[config.mk]
export PLATFORM = asap7
export DESIGN_NAME = uart_rx_param
export DESIGN_NICKNAME = d
export VERILOG_FILES = /design/src/rtl/uart_pkg.sv /design/src/rtl/uart_rx_sync.sv /design/src/rtl/uart_rx_param.sv
export SDC_FILE = /design/constraint.sdc
export NUM_CORES = 1
export LEC_CHECK = 0
export BUFFER_PORTS_ARGS = -buffer_cell BUFx2_ASAP7_75t_R
export CAP_MARGIN = 20
export CORE_AREA = 1 1 9.5 9.7
export CORNER = BC
export CTS_CLUSTER_DIAMETER = 5
export DETAILED_ROUTE_END_ITERATION = 10
export DIE_AREA = 0 0 10.5 10.7
export SETUP_SLACK_MARGIN = 50.0
export SLEW_MARGIN = 10
export SYNTH_ARGS = -nofsm -noshare
export SYNTH_HDL_FRONTEND = slang
export SYNTH_SLANG_ARGS = --single-unit
[constraint.sdc]
# times in ps, capacitances in fF
create_clock -name clk -period 226 [get_ports clk]
set_input_delay 33.9 -clock clk [delete_from_list [all_inputs] [get_ports clk]]
set_output_delay 33.9 -clock clk [all_outputs]
set_load 5 [all_outputs]
[src/rtl/uart_pkg.sv]
// uart_pkg: shared states, parity modes and helpers for the parametrised UART receiver
package uart_pkg;
    typedef enum logic [2:0] {IDLE, DATA, PARITY, STOP, BREAK} state_t;
    localparam int PARITY_NONE = 0;
    localparam int PARITY_EVEN = 1;
    localparam int PARITY_ODD  = 2;
    function automatic int clog2_safe(input int v);
        return (v <= 2) ? 1 : $clog2(v);
    endfunction
endpackage

[src/rtl/uart_rx_sync.sv]
// uart_rx_sync: 2-flop line synchroniser; UART_RX_MAJORITY_EN adds a 3-sample majority bit source
module uart_rx_sync (
    input  logic clk,
    input  logic rst,
    input  logic din,
    output logic din_s,
    output logic bit_s
);
    logic meta;
    always_ff @(posedge clk) begin
        if (rst) {meta, din_s} <= 2'b11;
        else {meta, din_s} <= {din, meta};
    end
`ifdef UART_RX_MAJORITY_EN
    logic [1:0] hist;
    always_ff @(posedge clk) begin
        if (rst) hist <= 2'b11;
        else hist <= {hist[0], din_s};
    end
    assign bit_s = (din_s & hist[0]) | (din_s & hist[1]) | (hist[0] & hist[1]);
`else
    assign bit_s = din_s;
`endif
endmodule

[src/rtl/uart_rx_param.sv]
// uart_rx_param: parametrised UART receiver with error flags and valid/ready holding register (majority sampling: UART_RX_MAJORITY_EN)
module uart_rx_param import uart_pkg::*; #(
    parameter int CLK_DIV     = 1042,
    parameter int DATA_BITS   = 8,
    parameter int PARITY_MODE = 0,
    parameter int STOP_BITS   = 1
) (
    input  logic                 clk,
    input  logic                 rst,
    input  logic                 din,
    output logic [DATA_BITS-1:0] dout,
    output logic                 dvalid,
    input  logic                 dready,
    output logic                 frame_err,
    output logic                 parity_err,
    output logic                 overrun,
    output logic                 busy
);
    localparam int CW   = clog2_safe(CLK_DIV);
    localparam int HALF = CLK_DIV / 2;
`ifdef UART_RX_MAJORITY_EN
    localparam int MIN_DIV = 6;
`else
    localparam int MIN_DIV = 4;
`endif
    if (CLK_DIV < MIN_DIV || DATA_BITS < 5 || DATA_BITS > 9 || PARITY_MODE < 0 || PARITY_MODE > 2 ||
        STOP_BITS < 1 || STOP_BITS > 2) begin : g_bad_param
        $error("uart_rx_param: illegal parameter combination");
    end
    state_t state, state_n;
    logic din_s, bit_s;
    logic [CW-1:0] cnt, cnt_n;
    logic [3:0] bcnt;
    logic scnt, ferr, perr, tick, commit, ferr_n;
    logic [DATA_BITS-1:0] shreg;
    uart_rx_sync u_sync (
        .clk  (clk),
        .rst  (rst),
        .din  (din),
        .din_s(din_s),
        .bit_s(bit_s)
    );
    always_ff @(posedge clk) begin
        if (rst) begin
            state <= IDLE;
            cnt   <= '0;
        end else begin
            state <= state_n;
            cnt   <= cnt_n;
        end
    end
    always_comb begin
        tick    = cnt == CW'(CLK_DIV - 1);
        ferr_n  = ferr | ~bit_s;
        state_n = state;
        cnt_n   = tick ? '0 : cnt + 1'b1;
        commit  = 1'b0;
        case (state)
            IDLE: begin
                cnt_n   = (din_s || cnt == CW'(HALF - 1)) ? '0 : cnt + 1'b1;
                state_n = (!din_s && !bit_s && cnt == CW'(HALF - 1)) ? DATA : IDLE;
            end
            DATA: if (tick && bcnt == 4'(DATA_BITS - 1))
                state_n = (PARITY_MODE != PARITY_NONE) ? PARITY : STOP;
            PARITY: if (tick) state_n = STOP;
            STOP: begin
                commit = tick && scnt == 1'(STOP_BITS - 1);
                if (commit) state_n = ferr_n ? BREAK : IDLE;
            end
            BREAK: begin
                cnt_n   = '0;
                state_n = din_s ? IDLE : BREAK;
            end
            default: state_n = IDLE;
        endcase
    end
    always_ff @(posedge clk) begin
        if (rst) begin
            bcnt       <= '0;
            scnt       <= 1'b0;
            ferr       <= 1'b0;
            perr       <= 1'b0;
            shreg      <= '0;
            dout       <= '0;
            dvalid     <= 1'b0;
            frame_err  <= 1'b0;
            parity_err <= 1'b0;
            overrun    <= 1'b0;
            busy       <= 1'b0;
        end else begin
            overrun <= commit && dvalid && !dready;
            if (state == IDLE && state_n == DATA) begin
                busy <= 1'b1;
                bcnt <= '0;
                scnt <= 1'b0;
                ferr <= 1'b0;
                perr <= 1'b0;
            end
            if (state == DATA && tick) begin
                shreg <= {bit_s, shreg[DATA_BITS-1:1]};
                bcnt  <= bcnt + 1'b1;
            end
            if (state == PARITY && tick) perr <= ^shreg ^ bit_s ^ (PARITY_MODE == PARITY_ODD);
            if (state == STOP && tick) begin
                scnt <= scnt + 1'b1;
                ferr <= ferr_n;
            end
            // a commit in the same cycle as an accept keeps dvalid high with the new word
            if (commit && (!dvalid || dready)) begin
                dout       <= shreg;
                frame_err  <= ferr_n;
                parity_err <= perr;
                dvalid     <= 1'b1;
            end else if (dvalid && dready) dvalid <= 1'b0;
            if ((commit && !ferr_n) || (state == BREAK && din_s)) busy <= 1'b0;
        end
    end
endmodule

==> results of run 1 <==
==> power groups by stage <==
stage          Sequential, mW  Combinational [mW]  Clock (mW)
6_report                0.293              0.0133       0.160
4_1_cts                 0.293              0.0131       0.161
3_5_place_dp            0.305              0.0124           0
5_1_grt                 0.293              0.0140       0.169
2_1_floorplan           0.305              0.0101           0
3_3_place_gp            0.305              0.0124           0
==> path summary, 6_finish.rpt <==
path / endpoint / slack [ps] / depth (start not counted)
worst max-delay path: dout[3] / 38 / 5
worst min-delay path: u_sync.meta / 5 / 2
worst min register to register: u_sync.bit_s / 31 / 1
worst max register to register: dout[3] / 38 / 5
==> repair_timing <==
item / in CTS / in global routing
pin swaps: 16 / 14
cloned: 3 / 0
setup buffers: 9 / 11
setup endpoints to repair: 39 / 40
gates resized for setup: 7 / 11
==> registers in the layout, summed over array words and instances, names as in the netlist, 3 cells and up <==
name,cells
state,3
dout,8
shreg,8
cnt,11
bcnt,4
==> metrics by stage <==
stage	util	worst slack, ps	instances	total power [mW]	area [um2]
2_1_floorplan	-	30.95	235	0.3148	31.51
3_3_place_gp	0.4866	26.71	313	0.3170	34.31
3_5_place_dp	0.4866	24.11	313	0.3169	34.31
4_1_cts	0.5209	36.44	332	0.4672	36.73
5_1_grt	0.5407	33.10	343	0.4758	38.13
6_report	0.5407	38.31	343	0.4659	38.13
==> layer usage <==
metal / up-vias / part of all wire / global-route usage
M2: 1172 / 0.43 / 0.1407
M3: 64 / 0.49 / 0.1332
M1: 906 / - / -
M7: - / 0 / 0
M6: 0 / 0 / 0
M4: 13 / 0.054 / 0.01911
M5: 0 / 0.019 / 0.01644
==> area by class of cell <==
class / instances / area share
well taps: 62 / 0.04742
clock buffers: 7 / 0.01759
repair buffers: 47 / 0.1155
flip-flops and latches: 44 / 0.3380
multi-input cells: 148 / 0.4402
inverters: 35 / 0.04130
==> logic make-up (layout without fill, tap and decap cells) <==
| family | Yosys count | count (layout) | share of synthesized area |
|---|---|---|---|
| buffers and inverters | 46 | 89 | 0.08122 |
| and+or+nand+nor | 95 | 97 | 0.2995 |
| DFF | 44 | 44 | 0.4131 |
| xor gates and xnor gates | 10 | 10 | 0.05211 |
| AOI/OAI and AO/OA | 40 | 41 | 0.1540 |
==> cells in the final DEF (no fill, tap or decap), types with 2 or more instances in the layout <==
cell | synthesis | layout
OA21x2 | 3 | 3
DFFHQNx1 | 44 | 40
AND5x1 | 1 | 2
INVx1 | 34 | 32
AO32x1 | 2 | 2
DFFHQNx2 | 0 | 4
OR2x2 | 5 | 5
NOR2x1 | 7 | 7
NAND2x1 | 24 | 24
OA211x2 | 19 | 19
AND4x1 | 7 | 6
OR4x1 | 2 | 2
AO221x1 | 2 | 2
BUFx6f | 1 | 9
AOI21x1 | 4 | 5
BUFx3 | 4 | 22
INVx2 | 1 | 3
OR3x1 | 11 | 10
AND3x4 | 0 | 3
AO21x1 | 4 | 3
BUFx2 | 5 | 22
OR5x1 | 5 | 4
XNOR2x2 | 6 | 6
XOR2x2 | 3 | 3
OAI21x1 | 2 | 2
AND5x2 | 2 | 3
AND2x2 | 6 | 6
AND3x1 | 20 | 17
==> worst max-delay path, delay by kind of cell (launching register included) <==
family / cells / cell delay, ps
compound gates: 1 / 20
simple gates: 3 / 89
buf+inv: 1 / 17
flops: 1 / 53
==> flow_summary.json, run 1 <==
{
  "fmaxAchievable_ghz": 5.328,
  "slew_headroom": 0.6973,
  "yosys_most_used_dff": "DFFHQNx1",
  "cts_tree": "done",
  "final-setup-viol-count": 0,
  "wl_m3_um": 282,
  "dieArea_um2": 112.4,
  "maxSlewViolCount": 0,
  "die_h_um": 10.70,
  "initial_core_util": 0.4404,
  "rows": 31,
  "synth_common_cells": "DFFHQNx1 (44), INVx1 (34), NAND2x1 (24), AND3x1 (20), OA211x2 (19)",
  "insertion_delay_ps": 40,
  "hold_start": "din",
  "grt_first_pass_wirelength_um": 917,
  "cts_max_path_buffers": 2,
  "seq_area_um2": 12.89,
  "finalSetupTns_ps": 0,
  "switching_share": 0.2209,
  "layout-drive-gt1-share": 0.4270,
  "crit_fanout": 6,
  "hpwl_um": 378.7,
  "reg2reg_from": "cnt[4]",
  "grt_overflow": 0,
  "wl_m4_um": 31,
  "gp_congestion": 0.5411,
  "crit_required_ps": 259,
  "path_cells": "OR5x1, OR5x2, BUFx6f, NAND2x1, OA211x2",
  "yosysMostFrequentCell": "DFFHQNx1",
  "multiInputGateArea_um2": 16.78,
  "netlist-cell-type-count": 36,
  "seqPwrFrac": 0.628,
  "pwr_density_cell_nw_per_um2": 12220,
  "syn_inst": 235,
  "synth_fp_nets": 239,
  "critical-path-max-stage-delay_ps": 53,
  "wirelength_um": 572,
  "layout.nets": 285,
  "wirelength_m2_um": 246,
  "crit_arrival_ps": 220,
  "wire_per_inst_um": 1.668,
  "maxCapViolCount": 0,
  "worst_hold_slack_ps": 5.335,
  "hold_path_class": "input port to flop",
  "power_switching_mw": 0.1029,
  "die_w_um": 10.50,
  "cp-startpoint": "cnt[4]",
  "power.share.clock": 0.343,
  "vias": 2155,
  "cts_sinks": 44,
  "ir_drop_v": 0.004618,
  "grt_use_total": 0.06401,
  "drc": 0,
  "syn_area_per_cell_um2": 0.1321,
  "outcome": "finished, final reports clean",
  "via_per_inst": 6.283,
  "synth_area_leaders": "DFFHQNx1 (41%), OA211x2 (7.1%), NAND2x1 (6.8%)",
  "area_growth_pct": 22.77,
  "n_antenna_cell": 0,
  "finalHoldViolations": 0,
  "clk_pin_slew_ps": 27,
  "rsz0062_at_grt": "yes",
  "ys_ff_latch": 44,
  "io_buffers": 16,
  "synth-async-reset-ratio": 0,
  "synth_top_cell_by_area": "DFFHQNx1",
  "cts-hold-fix-buffers": 0,
  "firstDrtPassIters": 4,
  "cpMaxStageDelayCell": "DFFHQNx2",
  "ios": 17,
  "cts-htree-levels": 2,
  "ys_seq_area_frac": 0.4131,
  "fin_worst_skew_ps": 3.369,
  "p_leak_nw": 28.16,
  "syn-cell-area_um2": 31.06,
  "combPwrFrac": 0.029,
  "drtAntennaViolNets": 0,
  "endpoint_kind": "flop",
  "drt_iter0_drc": 36,
  "startpoint_type": "flop",
  "grt_max_degree": 22,
  "min_period_ps": 187.7,
  "critPathKind": "flop to flop",
  "clk_root_buffer_cell": "BUFx2",
  "yosysWarnings": 1,
  "numCtsBuffers": 5,
  "fill_cells": 400,
  "fin_crit_sh": 0.8305,
  "tightestPinTransition_ps": 96.86,
  "p_int_mw": 0.3630,
  "core_um2": 70.51,
  "grt_pass1_vias": 1959,
  "synth_top_area_frac": 0.4131
}
Power figures use the tool's default switching activity.
==> inputs of run 2 (changes only) <==
- ABC_AREA: default -> 1
- CORE_AREA: 1 1 9.5 9.7 -> 1 1 10.4 10.6
- DIE_AREA: 0 0 10.5 10.7 -> 0 0 11.4 11.6
- clock period: 226 -> 190 ps (I/O delays scaled with it)
==> run 2 against run 1 <==
Effect of this change:
- fmax increased by 4.9%
- setup slack got worse by 27 ps
- non-clock buffer count increased by 22
- global-route usage decreased by 0.12 points
- combinational power increased by 81%
- highest routed layer unchanged
- die area increased by 18%
- via count increased by 17%
- largest cell class unchanged
- clock skew increased by 0.86 ps
- critical endpoint is now cnt[10]
- largest power group unchanged
- final area increased by 27%
- core utilization increased by 0.58 points
==> flow_summary.json, run 2 <==
{
  "hpwl_um": 446.2,
  "core_um2": 88.28,
  "slew_headroom": 0.6628,
  "min_period_ps": 179.0,
  "final_cell_mix": "BUFx3 (55), INVx1 (43), DFFHQNx1 (35), AOI21x1 (31), NOR2x1 (20)",
  "fmaxAchievable_ghz": 5.587,
  "cts_max_path_buffers": 2,
  "numCtsBuffers": 5,
  "wire_per_inst_um": 1.503,
  "initial_core_util": 0.4372,
  "hold_path_class": "input port to flop",
  "regMostFlops": "cnt",
  "yosysMostFrequentCell": "INVx1",
  "io_buffers": 16,
  "rows": 35,
  "syn_area_per_cell_um2": 0.1304,
  "outcome": "finished, final reports clean",
  "drt_iter0_drc": 24,
  "drc": 0,
  "gp_congestion": 0.5301,
  "clk_root_buffer_cell": "BUFx2",
  "grt_pass1_vias": 2365,
  "ios": 17,
  "pwr_density_cell_nw_per_um2": 12780,
  "maxCapViolCount": 0,
  "path_cells": "BUFx3, AND4x1, INVx1, NOR2x2, NOR2x1, OAI21x1, BUFx6f, AOI21x1",
  "fin_worst_skew_ps": 4.227,
  "fin_crit_sh": 0.9420,
  "post_synth_and_or_nand_nor_area_fraction": 0.3015,
  "largest_register_ffs": 11,
  "die_w_um": 11.40,
  "insertion_delay_ps": 41,
  "synth-async-reset-ratio": 0,
  "layout-drive-gt1-share": 0.4411,
  "switching_share": 0.2191,
  "clk_pin_slew_ps": 31,
  "syn-cell-area_um2": 38.59,
  "ys_seq_area_frac": 0.3325,
  "drtAntennaViolNets": 0,
  "die_h_um": 11.60,
  "yosys.area_share.adder": 0,
  "n_antenna_cell": 0,
  "power_switching_mw": 0.1351,
  "finalSetupTns_ps": 0,
  "cts-htree-levels": 2,
  "dieArea_um2": 132.2,
  "synth_compound_gate_area_share": 0.1976,
  "dp_slack_ps": 7.665,
  "syn_inst": 296,
  "reg.largest.list": "cnt x11, dout x8, shreg x8",
  "startpoint_type": "flop",
  "critPathKind": "flop to flop",
  "grt_first_pass_wirelength_um": 1088,
  "fill_cells": 471,
  "synth_comb_area_leader": "simple AND/OR/NAND/NOR gates",
  "seqPwrFrac": 0.565,
  "ir_drop_v": 0.004737,
  "p_leak_nw": 35.22,
  "crit_required_ps": 221,
  "cp.buffers_inverters": 3,
  "cpMaxStageDelayCell": "DFFHQNx2",
  "critical-path-max-stage-delay_ps": 57,
  "ys_ff_latch": 44,
  "synth_xor_area_frac": 0.07896,
  "tightestPinTransition_ps": 107.9,
  "netlist-cell-type-count": 27,
  "crit_fanout": 6,
  "fin_ws_ps": 11.01,
  "finalHoldViolations": 0,
  "crit_arrival_ps": 210,
  "endpoint_kind": "flop",
  "rsz0062_at_grt": "yes",
  "cts_tree": "done",
  "cts_sinks": 44,
  "grt_use_total": 0.06280,
  "final_common_cell": "BUFx3",
  "maxSlewViolCount": 0,
  "finalPower_mw": 0.6165,
  "synth_top_area_frac": 0.3325,
  "grt_overflow": 0,
  "area_growth_pct": 25.01,
  "final-setup-viol-count": 0,
  "power.share.clock": 0.396,
  "crit_family": "flip-flops",
  "synth_common_cells": "INVx1 (50), DFFHQNx1 (44), AOI21x1 (31), NOR2x1 (22), NAND2x1 (19)",
  "grt_max_degree": 14,
  "yosysWarnings": 1,
  "synth_top_cell_by_area": "DFFHQNx1",
  "layout.nets": 368,
  "p_int_mw": 0.4814,
  "yosys_most_used_dff": "DFFHQNx1",
  "combPwrFrac": 0.039,
  "synth_area_leaders": "DFFHQNx1 (33%), AOI21x1 (9.4%), NAND3x1 (7.5%)",
  "worst_hold_slack_ps": 6.944,
  "synth_fp_nets": 300,
  "vias": 2522,
  "firstDrtPassIters": 4,
  "via_per_inst": 5.798,
  "wirelength_um": 654
}
-- run 2: cell count changes in the layout (fill, tap and decap cells not counted), moves of 12 or more --
cell / before / now
AOI21x1: 5 / 31
BUFx3: 22 / 55
NAND3x1: 1 / 16
NOR2x1: 7 / 20
OA211x2: 19 / 0
OAI21x1: 2 / 14
XOR2x2: 3 / 16
-- run 2: power by group through the flow --
stage	combinational (mW)	clock [mW]	sequential, mW
after floorplan	0.0182	0	0.362
after CTS	0.0241	0.249	0.348
final	0.0241	0.244	0.348
after global routing	0.0252	0.258	0.349
after global placement	0.0221	0	0.362
after detailed placement	0.0220	0	0.362
-- run 2: what timing repair did --
item | in CTS | in global routing
setup endpoints to repair | 54 | 54
resized for setup | 25 | 15
setup buffers | 22 | 18
pin swaps | 7 | 11
hold endpoints to repair | 1 | 0
hold buffers | 1 | 0
gates cloned | 3 | 0
-- run 2: cells by family (layout without fill, tap and decap cells) --
| kind of cell | count (synthesis) | count (layout) |
|---|---|---|
| flip-flops | 44 | 44 |
| XOR/XNOR | 19 | 19 |
| buffers and inverters | 65 | 133 |
| AND/OR/NAND/NOR | 99 | 100 |
| AO/OA/AOI/OAI | 69 | 69 |
-- run 2: through the flow --
stage          std cells  cell area (um2)  utilization
3_3_place_gp         383            42.25       0.4786
4_1_cts              417            46.03       0.5214
2_1_floorplan        296            39.02            -
5_1_grt              435            48.25       0.5465
6_report             435            48.25       0.5465
3_5_place_dp         383            42.25       0.4786
-- run 2: path summary, 6_finish.rpt --
check	to	from	cells after the start	slack [ps]
max	cnt[10]	cnt[1]	8	11
min	dout[4]	rst	2	7
max reg2reg	cnt[10]	cnt[1]	8	11
min reg2reg	u_sync.bit_s	u_sync.meta	1	32
-- run 2: area by class of cell --
cell class	instances	area, um2	area share
Inverter	56	2.756	0.05712
Clock buffer	8	0.9914	0.02055
Tap cell	70	2.041	0.04231
Multi-Input combinational cell	188	23.04	0.4775
Sequential cell	44	12.96	0.2687
Timing Repair Buffer	69	6.459	0.1339
-- run 2: metal layers --
layer	track usage	vias to the layer above	wire [um]
M1	-	1070	-
M2	0.1510	1368	291
M3	0.1231	70	320
M4	0.01596	14	29
M5	0.01495	0	12
M6	0	0	0
M7	0	-	0
==> inputs of run 3 (changes only) <==
- CORE_AREA: 1 1 10.4 10.6 -> 1 1 10 11.1
- DIE_AREA: 0 0 11.4 11.6 -> 0 0 11 12.1
==> run 3 against run 2 <==
Effect of this change:
- sequential power is essentially flat
- fmax is 0.87% lower
- critical path type unchanged
- combinational power rose by 4%
- critical endpoint unchanged
==> flow_summary.json, run 3 (synthesis gave the netlist of run 2 again) <==
{
  "die_h_um": 12.10,
  "vias": 2482,
  "initial_core_util": 0.4310,
  "grt_overflow": 0,
  "gp_congestion": 0.5448,
  "hold_path_class": "input port to flop",
  "crit_required_ps": 223,
  "worst_hold_slack_ps": 7.597,
  "placed_area_um2": 42.46,
  "insertion_delay_ps": 43,
  "rsz0062_at_grt": "yes",
  "cts_sinks": 44,
  "outcome": "finished, final reports clean",
  "tightestPinTransition_ps": 95.39,
  "endpoint_kind": "flop",
  "via_per_inst": 5.732,
  "dp_slack_ps": 8.314,
  "regMostFlops": "cnt",
  "finalHoldViolations": 0,
  "hpwl_um": 457.9,
  "clk_root_buffer_cell": "BUFx2",
  "reg.largest.list": "cnt x11, dout x8, shreg x8",
  "grt_use_total": 0.06246,
  "grt_pass1_vias": 2325,
  "maxCapViolCount": 0,
  "core_um2": 89.55,
  "grt_max_degree": 15,
  "numCtsBuffers": 5,
  "final_common_cell": "BUFx3",
  "drtAntennaViolNets": 0,
  "startpoint_type": "flop",
  "wirelength_um": 638,
  "fmaxAchievable_ghz": 5.539,
  "fill_cells": 455,
  "die_w_um": 11,
  "n_antenna_cell": 0,
  "crit_arrival_ps": 213,
  "p_leak_nw": 33.50,
  "finalInstanceArea_um2": 47.28,
  "firstDrtPassIters": 3,
  "dieArea_um2": 133.1,
  "final_cell_mix": "BUFx3 (51), INVx1 (43), DFFHQNx1 (34), AOI21x1 (31), NOR2x1 (20)",
  "wire_per_inst_um": 1.473,
  "fin_ws_ps": 9.447,
  "clk_pin_slew_ps": 33,
  "min_period_ps": 180.6,
  "slew_headroom": 0.7019,
  "cts_tree": "done",
  "cts-htree-levels": 2,
  "cts_max_path_buffers": 2,
  "final-setup-viol-count": 0,
  "critical-path-max-stage-delay_ps": 46,
  "pwr_density_cell_nw_per_um2": 11770,
  "critPathKind": "flop to flop",
  "drt_iter0_drc": 47,
  "cpMaxStageDelayCell": "DFFHQNx2",
  "layout-drive-gt1-share": 0.4318,
  "rows": 37,
  "finalSetupTns_ps": 0,
  "fin_crit_sh": 0.9503,
  "drc": 0,
  "maxSlewViolCount": 0,
  "io_buffers": 16,
  "area_growth_pct": 22.52,
  "largest_register_ffs": 11,
  "fin_worst_skew_ps": 4.774,
  "ios": 17,
  "layout.nets": 362,
  "crit_fanout": 6,
  "ir_drop_v": 0.003964,
  "grt_first_pass_wirelength_um": 1078,
  "path_cells": "BUFx3, INVx3, NAND2x2, NOR2x2, NAND3x2, AND2x2, OAI21x1, BUFx6f, AOI21x1"
}
run 3: critical path, delay by kind of cell (launching register included):
| kind | cells | cell delay (ps) |
|---|---|---|
| AND/OR/NAND/NOR | 4 | 58 |
| flip-flops | 1 | 46 |
| buffers and inverters | 3 | 42 |
| AO/OA/AOI/OAI | 2 | 21 |
run 3: stage by stage:
step             util  power [mW]  std cells
2_1_floorplan       -      0.3804        296
3_3_place_gp   0.4741      0.3847        388
3_5_place_dp   0.4741      0.3847        388
4_1_cts        0.5166      0.5584        424
5_1_grt        0.5280      0.5718        433
6_report       0.5280      0.5567        433
run 3: area by class of cell:
cell class | count | area, um2 | share of cell area
multi-input combinational | 188 | 22.91 | 0.4844
sequential | 44 | 12.98 | 0.2744
timing repair buffer | 63 | 5.847 | 0.1237
inverter | 56 | 2.741 | 0.05797
tap | 74 | 2.158 | 0.04564
clock buffer | 6 | 0.4811 | 0.01018
clock inverter | 2 | 0.1750 | 0.003700
run 3: final timing paths:
kind,cells past startpoint,slack [ps],from,endpoint
setup / recovery,9,9,cnt[0],cnt[10]
setup reg to reg,9,9,cnt[0],cnt[10]
hold reg to reg,1,32,u_sync.meta,u_sync.bit_s
hold / removal,3,8,din,u_sync.meta
run 3: power breakdown:
| group | switching [mW] | leakage (nW) | internal [mW] |
|---|---|---|---|
| logic | 0.0158 | 25.4 | 0.00924 |
| registers | 0.000539 | 7.66 | 0.348 |
| clock network | 0.127 | 0.435 | 0.0564 |
| total | 0.143 | 33.5 | 0.413 |
run 3: routing by layer:
metal | track usage | wire (um) | up-vias
M1 | - | - | 1060
M2 | 0.1425 | 279 | 1335
M3 | 0.1245 | 316 | 68
M4 | 0.01865 | 29 | 19
M5 | 0.01853 | 13 | 0
M6 | 0 | 0 | 0
M7 | 0 | 0 | -
run 3: timing repair:
action / CTS / global route
endpoints found under the hold margin: 4 / 0
hold buffers: 2 / 0
pin swaps: 11 / 8
endpoints found under the setup margin: 54 / 55
gates cloned: 3 / 0
resized for setup: 31 / 11
setup buffers: 23 / 9
